<file path="src/rtl/trap_controller.sv">
// Machine-mode trap/MRET sequencer: writes mepc/mcause/mtval, reads mtvec or mepc,
// then issues a one-cycle PC redirect. trap_done is low while a sequence is in flight.
module trap_controller #(
  parameter int XLEN         = 32,
  parameter int MTVAL_ENABLE = 1
) (
  input  logic            clk,
  input  logic            reset_n,
  input  logic [2:0]      trap_status,
  input  logic [XLEN-1:0] trap_pc,
  input  logic [XLEN-1:0] trap_bad_value,
  input  logic            csr_ready,
  input  logic [XLEN-1:0] csr_read_data,
  output logic            csr_trap_write,
  output logic [11:0]     csr_trap_address,
  output logic [XLEN-1:0] csr_trap_write_data,
  output logic            trap_redirect,
  output logic [XLEN-1:0] trap_target,
  output logic            trap_done,
  output logic [2:0]      dbg_state
);

  localparam logic [2:0] ST_NONE    = 3'd0;
  localparam logic [2:0] ST_ECALL   = 3'd1;
  localparam logic [2:0] ST_EBREAK  = 3'd2;
  localparam logic [2:0] ST_MRET    = 3'd3;
  localparam logic [2:0] ST_IMIS    = 3'd4;
  localparam logic [2:0] ST_LMIS    = 3'd5;
  localparam logic [2:0] ST_SMIS    = 3'd6;
  localparam logic [2:0] ST_ILLEGAL = 3'd7;

  typedef enum logic [2:0] {
    S_IDLE, S_WR_MEPC, S_WR_MCAUSE, S_WR_MTVAL, S_RD_MTVEC, S_RD_MEPC, S_REDIRECT
  } state_e;

  state_e          state_q, state_d;
  logic [2:0]      status_q;
  logic [XLEN-1:0] pc_q, bad_q, target_q;
  logic [XLEN-1:0] cause_val, mtval_val;
  logic            unused_rd_low;

  assign unused_rd_low = ^csr_read_data[1:0];

  always_ff @(posedge clk) begin
    if (!reset_n) begin
      state_q  <= S_IDLE;
      status_q <= ST_NONE;
      pc_q     <= '0;
      bad_q    <= '0;
      target_q <= '0;
    end else begin
      state_q <= state_d;
      if (state_q == S_IDLE && trap_status != ST_NONE) begin
        status_q <= trap_status;
        pc_q     <= trap_pc;
        bad_q    <= trap_bad_value;
      end
      if ((state_q == S_RD_MTVEC || state_q == S_RD_MEPC) && csr_ready) begin
        target_q <= {csr_read_data[XLEN-1:2], 2'b00};
      end
    end
  end

  // CSR handshake: each WR_*/RD_* state presents address (and strobe/data for writes)
  // and holds them until a posedge with csr_ready=1, which commits the access exactly once.
  always_comb begin
    state_d = state_q;
    case (state_q)
      S_IDLE: begin
        if (trap_status == ST_MRET)      state_d = S_RD_MEPC;
        else if (trap_status != ST_NONE) state_d = S_WR_MEPC;
      end
      S_WR_MEPC:   if (csr_ready) state_d = S_WR_MCAUSE;
      S_WR_MCAUSE: if (csr_ready) state_d = (MTVAL_ENABLE != 0) ? S_WR_MTVAL : S_RD_MTVEC;
      S_WR_MTVAL:  if (csr_ready) state_d = S_RD_MTVEC;
      S_RD_MTVEC:  if (csr_ready) state_d = S_REDIRECT;
      S_RD_MEPC:   if (csr_ready) state_d = S_REDIRECT;
      S_REDIRECT:  state_d = S_IDLE;
      default:     state_d = S_IDLE;
    endcase
  end

  always_comb begin
    case (status_q)
      ST_IMIS:    cause_val = XLEN'(0);
      ST_ILLEGAL: cause_val = XLEN'(2);
      ST_EBREAK:  cause_val = XLEN'(3);
      ST_LMIS:    cause_val = XLEN'(4);
      ST_SMIS:    cause_val = XLEN'(6);
      default:    cause_val = XLEN'(11);
    endcase
    if (status_q >= ST_IMIS)        mtval_val = bad_q;
    else if (status_q == ST_EBREAK) mtval_val = pc_q;
    else                            mtval_val = '0;
  end

  always_comb begin
    csr_trap_write      = 1'b0;
    csr_trap_address    = 12'h000;
    csr_trap_write_data = '0;
    trap_redirect       = 1'b0;
    trap_done           = 1'b0;
    case (state_q)
      S_IDLE: trap_done = (trap_status == ST_NONE);
      S_WR_MEPC: begin
        csr_trap_write      = 1'b1;
        csr_trap_address    = 12'h341;
        csr_trap_write_data = {pc_q[XLEN-1:2], 2'b00};
      end
      S_WR_MCAUSE: begin
        csr_trap_write      = 1'b1;
        csr_trap_address    = 12'h342;
        csr_trap_write_data = cause_val;
      end
      S_WR_MTVAL: begin
        csr_trap_write      = 1'b1;
        csr_trap_address    = 12'h343;
        csr_trap_write_data = mtval_val;
      end
      S_RD_MTVEC: csr_trap_address = 12'h305;
      S_RD_MEPC:  csr_trap_address = 12'h341;
      S_REDIRECT: begin
        trap_redirect = 1'b1;
        trap_done     = 1'b1;
      end
      default: ;
    endcase
  end

  assign trap_target = target_q;
  assign dbg_state   = state_q;

endmodule

</file>
<file path="config.mk">
export PLATFORM = asap7
export DESIGN_NAME = trap_controller
export DESIGN_NICKNAME = d
export VERILOG_FILES = /design/src/rtl/trap_controller.sv
export SDC_FILE = /design/constraint.sdc
export NUM_CORES = 1
export LEC_CHECK = 0
export BUFFER_PORTS_ARGS = -buffer_cell BUFx2_ASAP7_75t_R
export CELL_PAD_IN_SITES_DETAIL_PLACEMENT = 1
export CELL_PAD_IN_SITES_GLOBAL_PLACEMENT = 2
export CORE_ASPECT_RATIO = 0.5
export CORE_MARGIN = 1
export CORE_UTILIZATION = 33
export CORNER = WC
export CTS_CLUSTER_DIAMETER = 40
export DETAILED_ROUTE_END_ITERATION = 16
export GPL_ROUTABILITY_DRIVEN = 1
export HOLD_SLACK_MARGIN = 6.0
export PLACE_DENSITY_LB_ADDON = 0.1
export SLEW_MARGIN = 20
export SYNTH_ARGS = -nofsm -noshare
export SYNTH_HDL_FRONTEND = slang
export SYNTH_SLANG_ARGS = --single-unit
</file>
<file path="constraint.sdc">
# times in ps, capacitances in fF
create_clock -name clk -period 520 [get_ports clk]
set_input_delay 26 -clock clk [delete_from_list [all_inputs] [get_ports clk]]
set_output_delay 26 -clock clk [all_outputs]
set_load 1 [all_outputs]
</file>
; ---- After elaboration in Yosys (flattened, before gate mapping)
; Cells that the tools add are included.
[totals]
out_inout_bits = 82
rom_bits = 0
ff_bits = 100
word_cells = 48
memories = 0
inputBits = 102
mem_bits_rw = 0
latchBits = 0
[op_classes]
order_cmp = 1
addsub = 0
shift = 0
n_div = 0
bitwise_logic = 0
reduce_logical = 10
mul = 0
n_mux = 15
eq_ne = 17
[ops]
columns = op, n
row1 = case mux 32 bit (3 select lines), 1
row2 = 2-to-1 mux 32 bit, 2
row3 = case mux 10 bit (4 select lines), 1
row4 = "== test 3 bit, second input constant", 7
row5 = case mux 4 bit (5 select lines), 1
row6 = 2-to-1 mux 3 bit, 6
row7 = case mux 3 bit (5 select lines), 1
row8 = "== test 3 x 2 -> 1 bit, second input constant", 4
row9 = zero test 3 bit, 2
row10 = "!= test 2 bit, second input constant", 3
row11 = AND reduction 5 bit, 1
row12 = OR reduction 2 bit, 2
row13 = "== test 3 x 1 -> 1 bit, second input constant", 1
row14 = "greater-or-equal comparator 3 bit, second input constant", 1
row15 = "!= test 3 x 1 -> 1 bit, second input constant", 1
row16 = nonzero test 3 bit, 1
row17 = OR reduction 3 bit, 1
row18 = logical AND 1 bit, 2
row19 = 2-to-1 mux 1 bit, 2
row20 = "!= test 2 x 1 -> 1 bit, second input constant", 1
row21 = case mux 1 bit (2 select lines), 1
row22 = logical OR 1 bit, 1

; ---- Depth between registers and ports, before layout
; Gate-level depths: netlist of the first run.
[depth]
depth_word = 4
ltp_mapped = 8
depth_no_buf = 4

; ---- Least setup slack after synthesis of the first run
; OpenSTA, ideal clock, no wires.
[synth_timing]
path_kind = flip-flop to flip-flop
from = register state_q[1], in the netlist dbg_state[1]
to = register status_q[1]
slack_ps = 138.6
period_less_slack_ps = 381.4
setup_ps = 27.6
arrival_time_ps = 353.8
n_path_buf = 4
required_ps = 492.4
path_stages_with_launch = 9
cell_sequence = DFFHQNx1 > BUFx6f > AND3x2 > BUFx6f > NAND2x2 > BUFx12f > BUFx12f > AO32x1 > AND2x4
[synth_between]
elab_chain_len = 2
[synth_rtl]
columns = element, line
row1 = start: declaration, 36  ; state_e state_q, state_d;
row2 = start signal: assignment, 52  ; state_q <= state_d;
row3 = zero test 3 bit, 53  ; if (state_q == S_IDLE && trap_status != ST_NONE) begin
row4 = logical AND 1 bit, 53
row5 = end signal: assignment, 54  ; status_q <= trap_status;
row6 = end: declaration, 37  ; logic [2:0] status_q;
; Every way passes these cells.
; A chain may end at the register's enable or synchronous reset.

; ---- Worst setup path after layout of the first run
[layout_timing]
from = register state_q[2], in the netlist dbg_state[2]
to = output port csr_trap_write_data[3]
[layout_between]
elab_chain_len = 2
elab_cells_between_ends = 4
cone_classes = eq/ne: 3 / mux: 1
[layout_rtl]
columns = element, line
row1 = == test 3 x 2 -> 1 bit or == test 3 x 1 -> 1 bit (tied branches), 103  ; case (state_q)
row2 = case mux 32 bit (3 select lines) *, 103
row3 = end: declaration, 16  ; output logic [XLEN-1:0] csr_trap_write_data,
; Every way passes the cells marked *; elsewhere a longest branch is shown, timed or not.

==> impl_results.md, run 1 <==
* Final Hold Fails at 0
* Synth area leader: DFFHQNx1
* Routed wire length at 1.73 mm
* Area contributors post-synth: DFFHQNx1 39%, OA211x2 15%, NAND2x1 11%
* Worst slew pin tran at 196 ps
* CP Data Required Time at 494 ps
* Non-Filler Instances at 901
* Vias in the first global route at 5,446
* Top_reg_cell synth: DFFHQNx1
* Reg clk slew, reported paths at 45 ps
* Crit path capture type: output port
* Most frequent cells after synthesis: 100 x DFFHQNx1, 97 x OA211x2, 92 x NAND2x1, 75 x BUFx2, 40 x INVx1
* Post-DP HPWL at 1.15 mm
* Fmax at 2060 MHz
* Worst path arrival time at 459 ps
* Placer Congestion at 0.516
* Multi-input logic area at 29.0 sq um
* Synthesized cell area at 74.6 sq um
* Clock root buffer: BUFx4
* Remaining DRCs at 0
* Top-count cell post-synth: DFFHQNx1
* CTS tree: done
* Unrepaired setup endpoints after global routing: no
* Pwr per Cell Area at 7520 nW/um^2
* Top cell type's share of synthesized area at 39.1%
* Layout Nets at 920
* Total CTS buffers at 9
* Yosys warns at 1
* Largest net degree at the start of global routing at 58
* Final period util at 93.3%
* Antenna Cells at 0
* Max FO, Critical Path at 30
* Clock Sinks at 100
* Core Footprint at 223 sq um
* Final hold slack at 20.4 ps
* Global-route wire length before repair at 2.65 mm
* Worst clock skew at 6.78 ps
* Power, Total at 0.000699 W
* Clk buf depth at 2
* Register Area at 29.2 sq um
* I/O pins at 184
* DR vias at 5,627
* Distinct cell type count after synthesis at 31
* Crit Path Category: reg -> out
* Gr usage total at 7.09%
* Slew headroom at 38.8%
* Initial core utilization at 33.4%
* Fillcell total at 1,496
* Rows at 39
* Starting DRT DRC Count at 144
* Asr flop ratio synth at 0%
* Setup TNS at 0 ps
* Placed instance count at 688
* Max-cap violations at 0
* Die area at 294 sq um
* Total leakage power at 1160 nW
* Port bufs at 173
* Drt pass-1 iters at 3
* Count of final setup violators at 0
* Slew Viols, Final at 0
* Final min period at 485 ps
* Die Wd at 23.3 um
* Peak supply drop at 0.00257 V
* Tightest Hold Check Type: in -> reg
* Synth Register Bits at 100
* Routed length per placed instance at 1.92 um
* Share of cells above drive strength 1 at 63.1%
* Syn-to-layout area delta at 24.6%
* Mapped Cells at 562
* Status: completed
* Vias per inst at 6.25
* Skew-Pair Late Insertion Delay at 99 ps
* GR Overflow Total at 0
* H-Tree Depth at 3
* Register area share after synthesis at 39.1%
* Die Ht at 12.6 um
* CP Launch Type: register
* Antenna viol nets, final at 0
* Syn Area/Cell at 0.133 sq um
==> kinds of logic after synthesis <==
logic type,count (synthesis),synth area share [%]
buf+inv,190,22.0
compound gates,144,23.3
flops,100,39.1
simple gates,126,15.3
other cells,1,0.0586
xor+xnor,1,0.215
==> worst paths after layout <==
path	slack (ps)	from	cells past startpoint	end
worst min register to register	124	trap_target[20]	2	trap_target[20]
worst max register to register	91	dbg_state[2]	5	trap_target[29]
worst min-delay path	20	reset_n	2	dbg_state[2]
worst max-delay path	35	dbg_state[2]	6	csr_trap_write_data[3]
==> critical path: stages (launching register included) <==
cell	delay, ps
DFFHQNx1	109
INVx2	38
OR4x1	37
BUFx6f	60
NOR2x1	29
AO221x1	51
BUFx2	32
==> routing by layer <==
layer | GRT usage [%] | wire [um] | up-vias
M1 | - | - | 2306
M2 | 15.9 | 729 | 2931
M3 | 12.7 | 747 | 261
M4 | 3.46 | 148 | 127
M5 | 2.98 | 103 | 2
M6 | 0 | 0 | 0
M7 | 0 | 0 | -
==> area by class of cell <==
| type | count | area share [%] |
|---|---|---|
| clock buffers | 12 | 1.46 |
| clock inverters | 4 | 0.392 |
| inverters | 43 | 2.07 |
| multi-input cells | 271 | 31.2 |
| flip-flops and latches | 100 | 31.4 |
| well taps | 78 | 2.45 |
| tie cells | 8 | 0.376 |
| repair buffers | 385 | 30.7 |
==> through the flow <==
step	area [sq um]	utilization (%)	setup slack, ps
after detailed placement	76.8	34.4	94.3
after global placement	76.8	34.4	95.6
after floorplan	74.9	-	139
after CTS	89.0	39.8	1.80
after global routing	93.0	41.6	4.67
final	93.0	41.6	34.8
==> power breakdown <==
group	internal (W)	switching [W]
Sequential	0.000267	0.0000394
Combinational	0.000152	0.000137
Clock	0.0000397	0.0000630
==> sequential cells by signal (all words and copies together) (netlist names) <==
register	flops
dbg_state	3
trap_target	30
bad_q	32
status_q	3
pc_q	32
==> cell usage in the layout (no fill, tap or decap), types with 6 or more instances in the layout <==
cell / n
AND2x2: 6
AO21x1: 6
AO32x1: 6
BUFx2: 373
BUFx3: 6
BUFx4: 9
DFFHQNx1: 100
INVx1: 40
NAND2x1: 92
NOR2x1: 6
OA211x2: 97
OAI22x1: 28
TIELOx1: 8
==> what timing repair did <==
item / 4_1_cts / 5_1_grt
endpoints found under the setup margin: 24 / 2
gates resized for setup: 1 / 1
hold endpoints to repair: 98 / 27
setup buffers: 1 / 1
pin swaps: 1 / 0
hold buffers: 142 / 53
Power figures use the tool's default switching activity.
==> run 2, diff against run 1 <==
--- a/config.mk
+++ b/config.mk
@@ -5,18 +5,20 @@
 export SDC_FILE = /design/constraint.sdc
 export NUM_CORES = 1
 export LEC_CHECK = 0
+export ABC_AREA = 1
 export BUFFER_PORTS_ARGS = -buffer_cell BUFx2_ASAP7_75t_R
 export CELL_PAD_IN_SITES_DETAIL_PLACEMENT = 1
 export CELL_PAD_IN_SITES_GLOBAL_PLACEMENT = 2
 export CORE_ASPECT_RATIO = 0.5
 export CORE_MARGIN = 1
-export CORE_UTILIZATION = 33
+export CORE_UTILIZATION = 32
 export CORNER = WC
 export CTS_CLUSTER_DIAMETER = 40
 export DETAILED_ROUTE_END_ITERATION = 16
 export GPL_ROUTABILITY_DRIVEN = 1
 export HOLD_SLACK_MARGIN = 6.0
 export PLACE_DENSITY_LB_ADDON = 0.1
+export RECOVER_POWER = 25
 export SLEW_MARGIN = 20
 export SYNTH_ARGS = -nofsm -noshare
 export SYNTH_HDL_FRONTEND = slang
==> impl_results.md, run 2 <==
* Antenna viol nets, final at 0
* Routed length per placed instance at 1.81 um
* Most frequent cells in the layout: 417 x BUFx2, 99 x AOI21x1, 98 x DFFHQNx1
* Port bufs at 173
* Top_reg_cell synth: DFFHQNx1
* Unrepaired setup endpoints after global routing: no
* Mapped Cells at 477
* H-Tree Depth at 3
* Post-DP HPWL at 1.13 mm
* Die Wd at 22.6 um
* Count of final setup violators at 0
* Clock root buffer: BUFx4
* Worst clock skew at 4.95 ps
* WHS Endpoint: bad_q[27]
* Final period util at 95.7%
* Kind of cell adding the most delay to the critical path: buffers and inverters
* Worst Setup SP: dbg_state[2]
* Worst slew pin tran at 219 ps
* Setup TNS at 0 ps
* Placed instance count at 697
* Top-count cell post-synth: DFFHQNx1
* Clk buf depth at 2
* Peak supply drop at 0.00251 V
* Status: completed
* Final Worst Setup Slack at 22.5 ps
* Die Ht at 12.3 um
* Rows at 37
* Slew headroom at 31.5%
* Leading cell type in the layout, fill and taps excluded: BUFx2
* Hold Crit Start: trap_bad_value[27]
* Vias per inst at 6.09
* Clock Sinks at 100
* Gr usage total at 7.40%
* Final min period at 497 ps
* CP max stage delay at 133 ps
* Slew Viols, Final at 0
* Die area at 279 sq um
* Tightest Hold Check Type: in -> reg
* Area contributors post-synth: DFFHQNx1 43%, AOI21x1 17%, OA21x2 10%
* Vias in the first global route at 5,630
* Core Footprint at 206 sq um
* Reg2reg path depth at 6
* Synth Register Bits at 100
* Max-cap violations at 0
* I/O pins at 184
* Crit Path Category: reg -> out
* Yosys warns at 1
* Worst path arrival time at 471 ps
* Total leakage power at 1280 nW
* Crit path capture type: output port
* Global-route wire length before repair at 2.65 mm
* Post-place instance area at 79.7 sq um
* Syn Area/Cell at 0.143 sq um
* CP Launch Type: register
* Largest net degree at the start of global routing at 61
* Share of cells above drive strength 1 at 60.7%
* Setup slack after placement at 77.7 ps
* FF-to-FF Start: dbg_state[2]
* Total CTS buffers at 9
* Top cell type's share of synthesized area at 42.8%
* DR vias at 5,809
* Pwr per Cell Area at 8500 nW/um^2
* Layout Nets at 977
* Initial core utilization at 33.2%
* Final Hold Fails at 0
* Cell at the slowest stage of the critical path: DFFHQNx2
* GR Overflow Total at 0
* Remaining DRCs at 0
* Antenna Cells at 0
* Hold path depth at 4
* CP Data Required Time at 494 ps
* Distinct cell type count after synthesis at 26
* Most frequent cells after synthesis: 100 x DFFHQNx1, 99 x AOI21x1, 68 x OA21x2, 44 x INVx1, 36 x OAI21x1
* Placer Congestion at 0.534
* Fmax at 2010 MHz
* Synthesized cell area at 68.2 sq um
* Max FO, Critical Path at 29
* Fillcell total at 1,468
* Starting DRT DRC Count at 93
* Routed wire length at 1.72 mm
* Asr flop ratio synth at 0%
* End of the worst register-to-register path: pc_q[10]
* Drt pass-1 iters at 2
* Critical path, cell by cell: INVx3, NOR2x1, OAI21x1, BUFx8, OAI22x1, BUFx2
* Worst R2R Setup Slack at 39 ps
* Fin area at 99.9 sq um
* Reg clk slew, reported paths at 45 ps
* Synth area leader: DFFHQNx1
* Skew-Pair Late Insertion Delay at 96 ps
* Register area share after synthesis at 42.8%
* CTS tree: done
* Non-Filler Instances at 954
* Syn-to-layout area delta at 46.5%
* WP buf/inv at 3
[run 2: changes by cell type in the layout (fill, tap and decap cells not counted), sizes merged, moves of 5 or more]
| cell | previous run | this run |
|---|---|---|
| OR3 | 5 | 0 |
| OA211 | 97 | 1 |
| AO32 | 6 | 0 |
| AOI21 | 1 | 99 |
| NAND2 | 93 | 13 |
| NOR2 | 6 | 12 |
| BUF | 397 | 444 |
| OA21 | 4 | 68 |
| OAI21 | 1 | 36 |
[run 2: final cells by class]
type / count / area, sq um / area share, %
timing repair buffer: 428 / 31.8 / 31.9
clock buffer: 16 / 2.32 / 2.32
inverter: 48 / 2.25 / 2.25
tie: 8 / 0.350 / 0.350
sequential: 100 / 29.2 / 29.2
multi-input combinational: 280 / 31.8 / 31.8
tap: 74 / 2.16 / 2.16
[run 2: worst max path at each step]
stage,end,slack (ps),depth (start not counted)
detailed placement,bad_q[8],78,5
finish,csr_trap_write_data[14],23,6
floorplan,csr_trap_write_data[22],163,7
CTS,csr_trap_write_data[14],4,7
global route,csr_trap_write_data[14],4,6
global placement,bad_q[9],77,5
[run 2: timing repair]
item / CTS / global route
hold buffers: 144 / 91
pin swaps: 0 / 1
setup buffers: 2 / 4
gates resized for setup: 4 / 5
hold endpoints to repair: 100 / 51
setup endpoints to repair: 29 / 30
[run 2: report_power, final]
group	internal, W	switching, W	total, W
logic	0.000188	0.000187	0.000375
clock network	0.0000665	0.0000597	0.000126
registers	0.000294	0.0000538	0.000348
total	0.000548	0.000300	0.000849
[run 2: worst register-to-register path, stage by stage (launching register included)]
cell and delay [ps]:
DFFHQNx2 133, NAND2x2 46, NOR2x1 54, NAND2x2 44, BUFx5 84, OA21x2 77, BUFx2 27
[run 2: cell families after synthesis]
| family | after synthesis | share of synthesized area (%) |
|---|---|---|
| flip-flops | 100 | 42.8 |
| AO/OA/AOI/OAI | 241 | 40.9 |
| AND/OR/NAND/NOR | 39 | 5.56 |
| buffers and inverters | 96 | 10.7 |
| other | 1 | 0.0642 |
[run 2: layer usage]
metal,routed length (um),share of wire [%],track usage (%),vias up
M3,816,47,14.5,251
M2,672,39,15.9,3034
M1,-,-,-,2404
M4,128,7.4,3.04,120
M7,0,0,0,-
M6,0,0,0,0
M5,106,6.1,2.98,0
[run 2: per-stage QoR]
stage	util, %	total power [W]	hold slack [ps]
global placement	38.8	0.000687	66.0
global route	48.6	0.000884	4.57
finish	48.6	0.000849	10.2
detailed placement	38.8	0.000690	66.4
floorplan	-	0.000645	35.4
CTS	45.2	0.000839	-45.2
==> run 3, diff against run 2 <==
--- a/config.mk
+++ b/config.mk
@@ -17,7 +17,7 @@
 export DETAILED_ROUTE_END_ITERATION = 16
 export GPL_ROUTABILITY_DRIVEN = 1
 export HOLD_SLACK_MARGIN = 6.0
-export PLACE_DENSITY_LB_ADDON = 0.1
+export PLACE_DENSITY = 0.83
 export RECOVER_POWER = 25
 export SLEW_MARGIN = 20
 export SYNTH_ARGS = -nofsm -noshare
==> impl_results.md, run 3 (same netlist as run 2, synthesis figures left out) <==
* Status: completed
* Antenna viol nets, final at 0
* Worst R2R Setup Slack at 25 ps
* Antenna Cells at 0
* Crit Path Category: reg -> reg
* Die area at 279 sq um
* Placer Congestion at 0.539
* Reg clk slew, reported paths at 44 ps
* End of the critical path: pc_q[31]
* Rows at 37
* Layout Nets at 1,015
* Leading cell type in the layout, fill and taps excluded: BUFx2
* H-Tree Depth at 3
* Max-cap violations at 0
* Worst clock skew at 7.37 ps
* Die Wd at 22.6 um
* Vias in the first global route at 5,730
* GR Overflow Total at 0
* Power, Total at 0.000855 W
* Remaining DRCs at 0
* Placed instance count at 701
* Count of final setup violators at 0
* Vias per inst at 5.99
* Tightest Hold Check Type: in -> reg
* Share of cells above drive strength 1 at 62.3%
* Max FO, Critical Path at 56
* Final Hold Fails at 0
* Fillcell total at 1,479
* Multi-input logic area at 31.8 sq um
* FF-to-FF Start: dbg_state[0]
* Reg2reg path depth at 7
* Gr usage total at 7.47%
* Non-Filler Instances at 991
* Total CTS buffers at 9
* Slew headroom at 46.8%
* CTS tree: done
* Clock Sinks at 100
* Worst slew pin tran at 170 ps
* Starting DRT DRC Count at 98
* Core Footprint at 206 sq um
* Routed length per placed instance at 1.85 um
* Port bufs at 173
* Routed wire length at 1.83 mm
* Pwr per Cell Area at 8360 nW/um^2
* Most frequent cells in the layout: 456 x BUFx2, 99 x AOI21x1, 98 x DFFHQNx1
* CP Data Required Time at 597 ps
* CP Launch Type: register
* Clock root buffer: BUFx4
* Clk buf depth at 2
* Unrepaired setup endpoints after global routing: no
* Setup TNS at 0 ps
* Register Area at 29.2 sq um
* Skew-Pair Late Insertion Delay at 97 ps
* Peak supply drop at 0.00365 V
* Total leakage power at 1320 nW
* Die Ht at 12.3 um
* Worst Setup SP: dbg_state[0]
* Slew Viols, Final at 0
* Fmax at 2020 MHz
* Largest net degree at the start of global routing at 57
* Worst path arrival time at 572 ps
* Final min period at 495 ps
* Crit path capture type: register
* Initial core utilization at 33.2%
* Global-route wire length before repair at 2.69 mm
* Final hold slack at 8.73 ps
* I/O pins at 184
* Final period util at 95.2%
* End of the worst register-to-register path: pc_q[31]
* DR vias at 5,935
* Drt pass-1 iters at 4
* Post-DP HPWL at 1.11 mm
* Syn-to-layout area delta at 50.1%
## run 3: worst min path at each step
stage | from | depth (start not counted) | to
after floorplan | csr_read_data[2] | 2 | trap_target[2]
after CTS | trap_bad_value[27] | 2 | bad_q[27]
after detailed placement | csr_read_data[18] | 3 | trap_target[18]
after global placement | csr_read_data[26] | 3 | trap_target[26]
final | reset_n | 3 | dbg_state[1]
after global routing | csr_read_data[22] | 5 | trap_target[22]
## run 3: final cells by class
cell class | instances | share of cell area (%)
clock inverter | 2 | 0.142
sequential | 100 | 28.5
inverter | 48 | 2.19
tap | 74 | 2.11
clock buffer | 13 | 1.89
timing repair buffer | 466 | 33.8
tie | 8 | 0.342
multi-input combinational | 280 | 31.0
## run 3: metal layers
metal / wire (um) / global-route usage [%] / up-vias
M1: - / - / 2479
M4: 123 / 2.93 / 125
M3: 930 / 15.9 / 248
M6: 0 / 0 / 0
M2: 658 / 14.6 / 3083
M5: 119 / 2.97 / 0
M7: 0 / 0 / -
## run 3: where the power goes
part	internal [W]	switching, W	leakage, nW	total, W
logic	0.000197	0.000191	1010	0.000389
clock network	0.0000588	0.0000595	38.7	0.000118
registers	0.000294	0.0000543	277	0.000348
## run 3: worst max-delay path, stage by stage, from the launching register on
cell and delay [ps]:
DFFHQNx2 111, BUFx2 47, NAND2x2 27, NOR2x1 54
NAND2x2 45, BUFx6f 65, OA21x2 62, BUFx2 27
## run 3: metrics by stage
stage | worst slack (ps) | area [sq um] | util [%]
global route | 5.65 | 102 | 49.8
CTS | 1.36 | 92.9 | 45.2
floorplan | 163 | 68.5 | -
detailed placement | 73.6 | 80.0 | 38.9
finish | 25.1 | 102 | 49.8
global placement | 74.8 | 80.0 | 38.9
## run 3: timing repair
item                                    4_1_cts  5_1_grt
gates resized for setup                       3        7
hold buffers                                144      126
setup buffers                                 2        3
endpoints found under the setup margin       29       30
hold endpoints to repair                    100       66
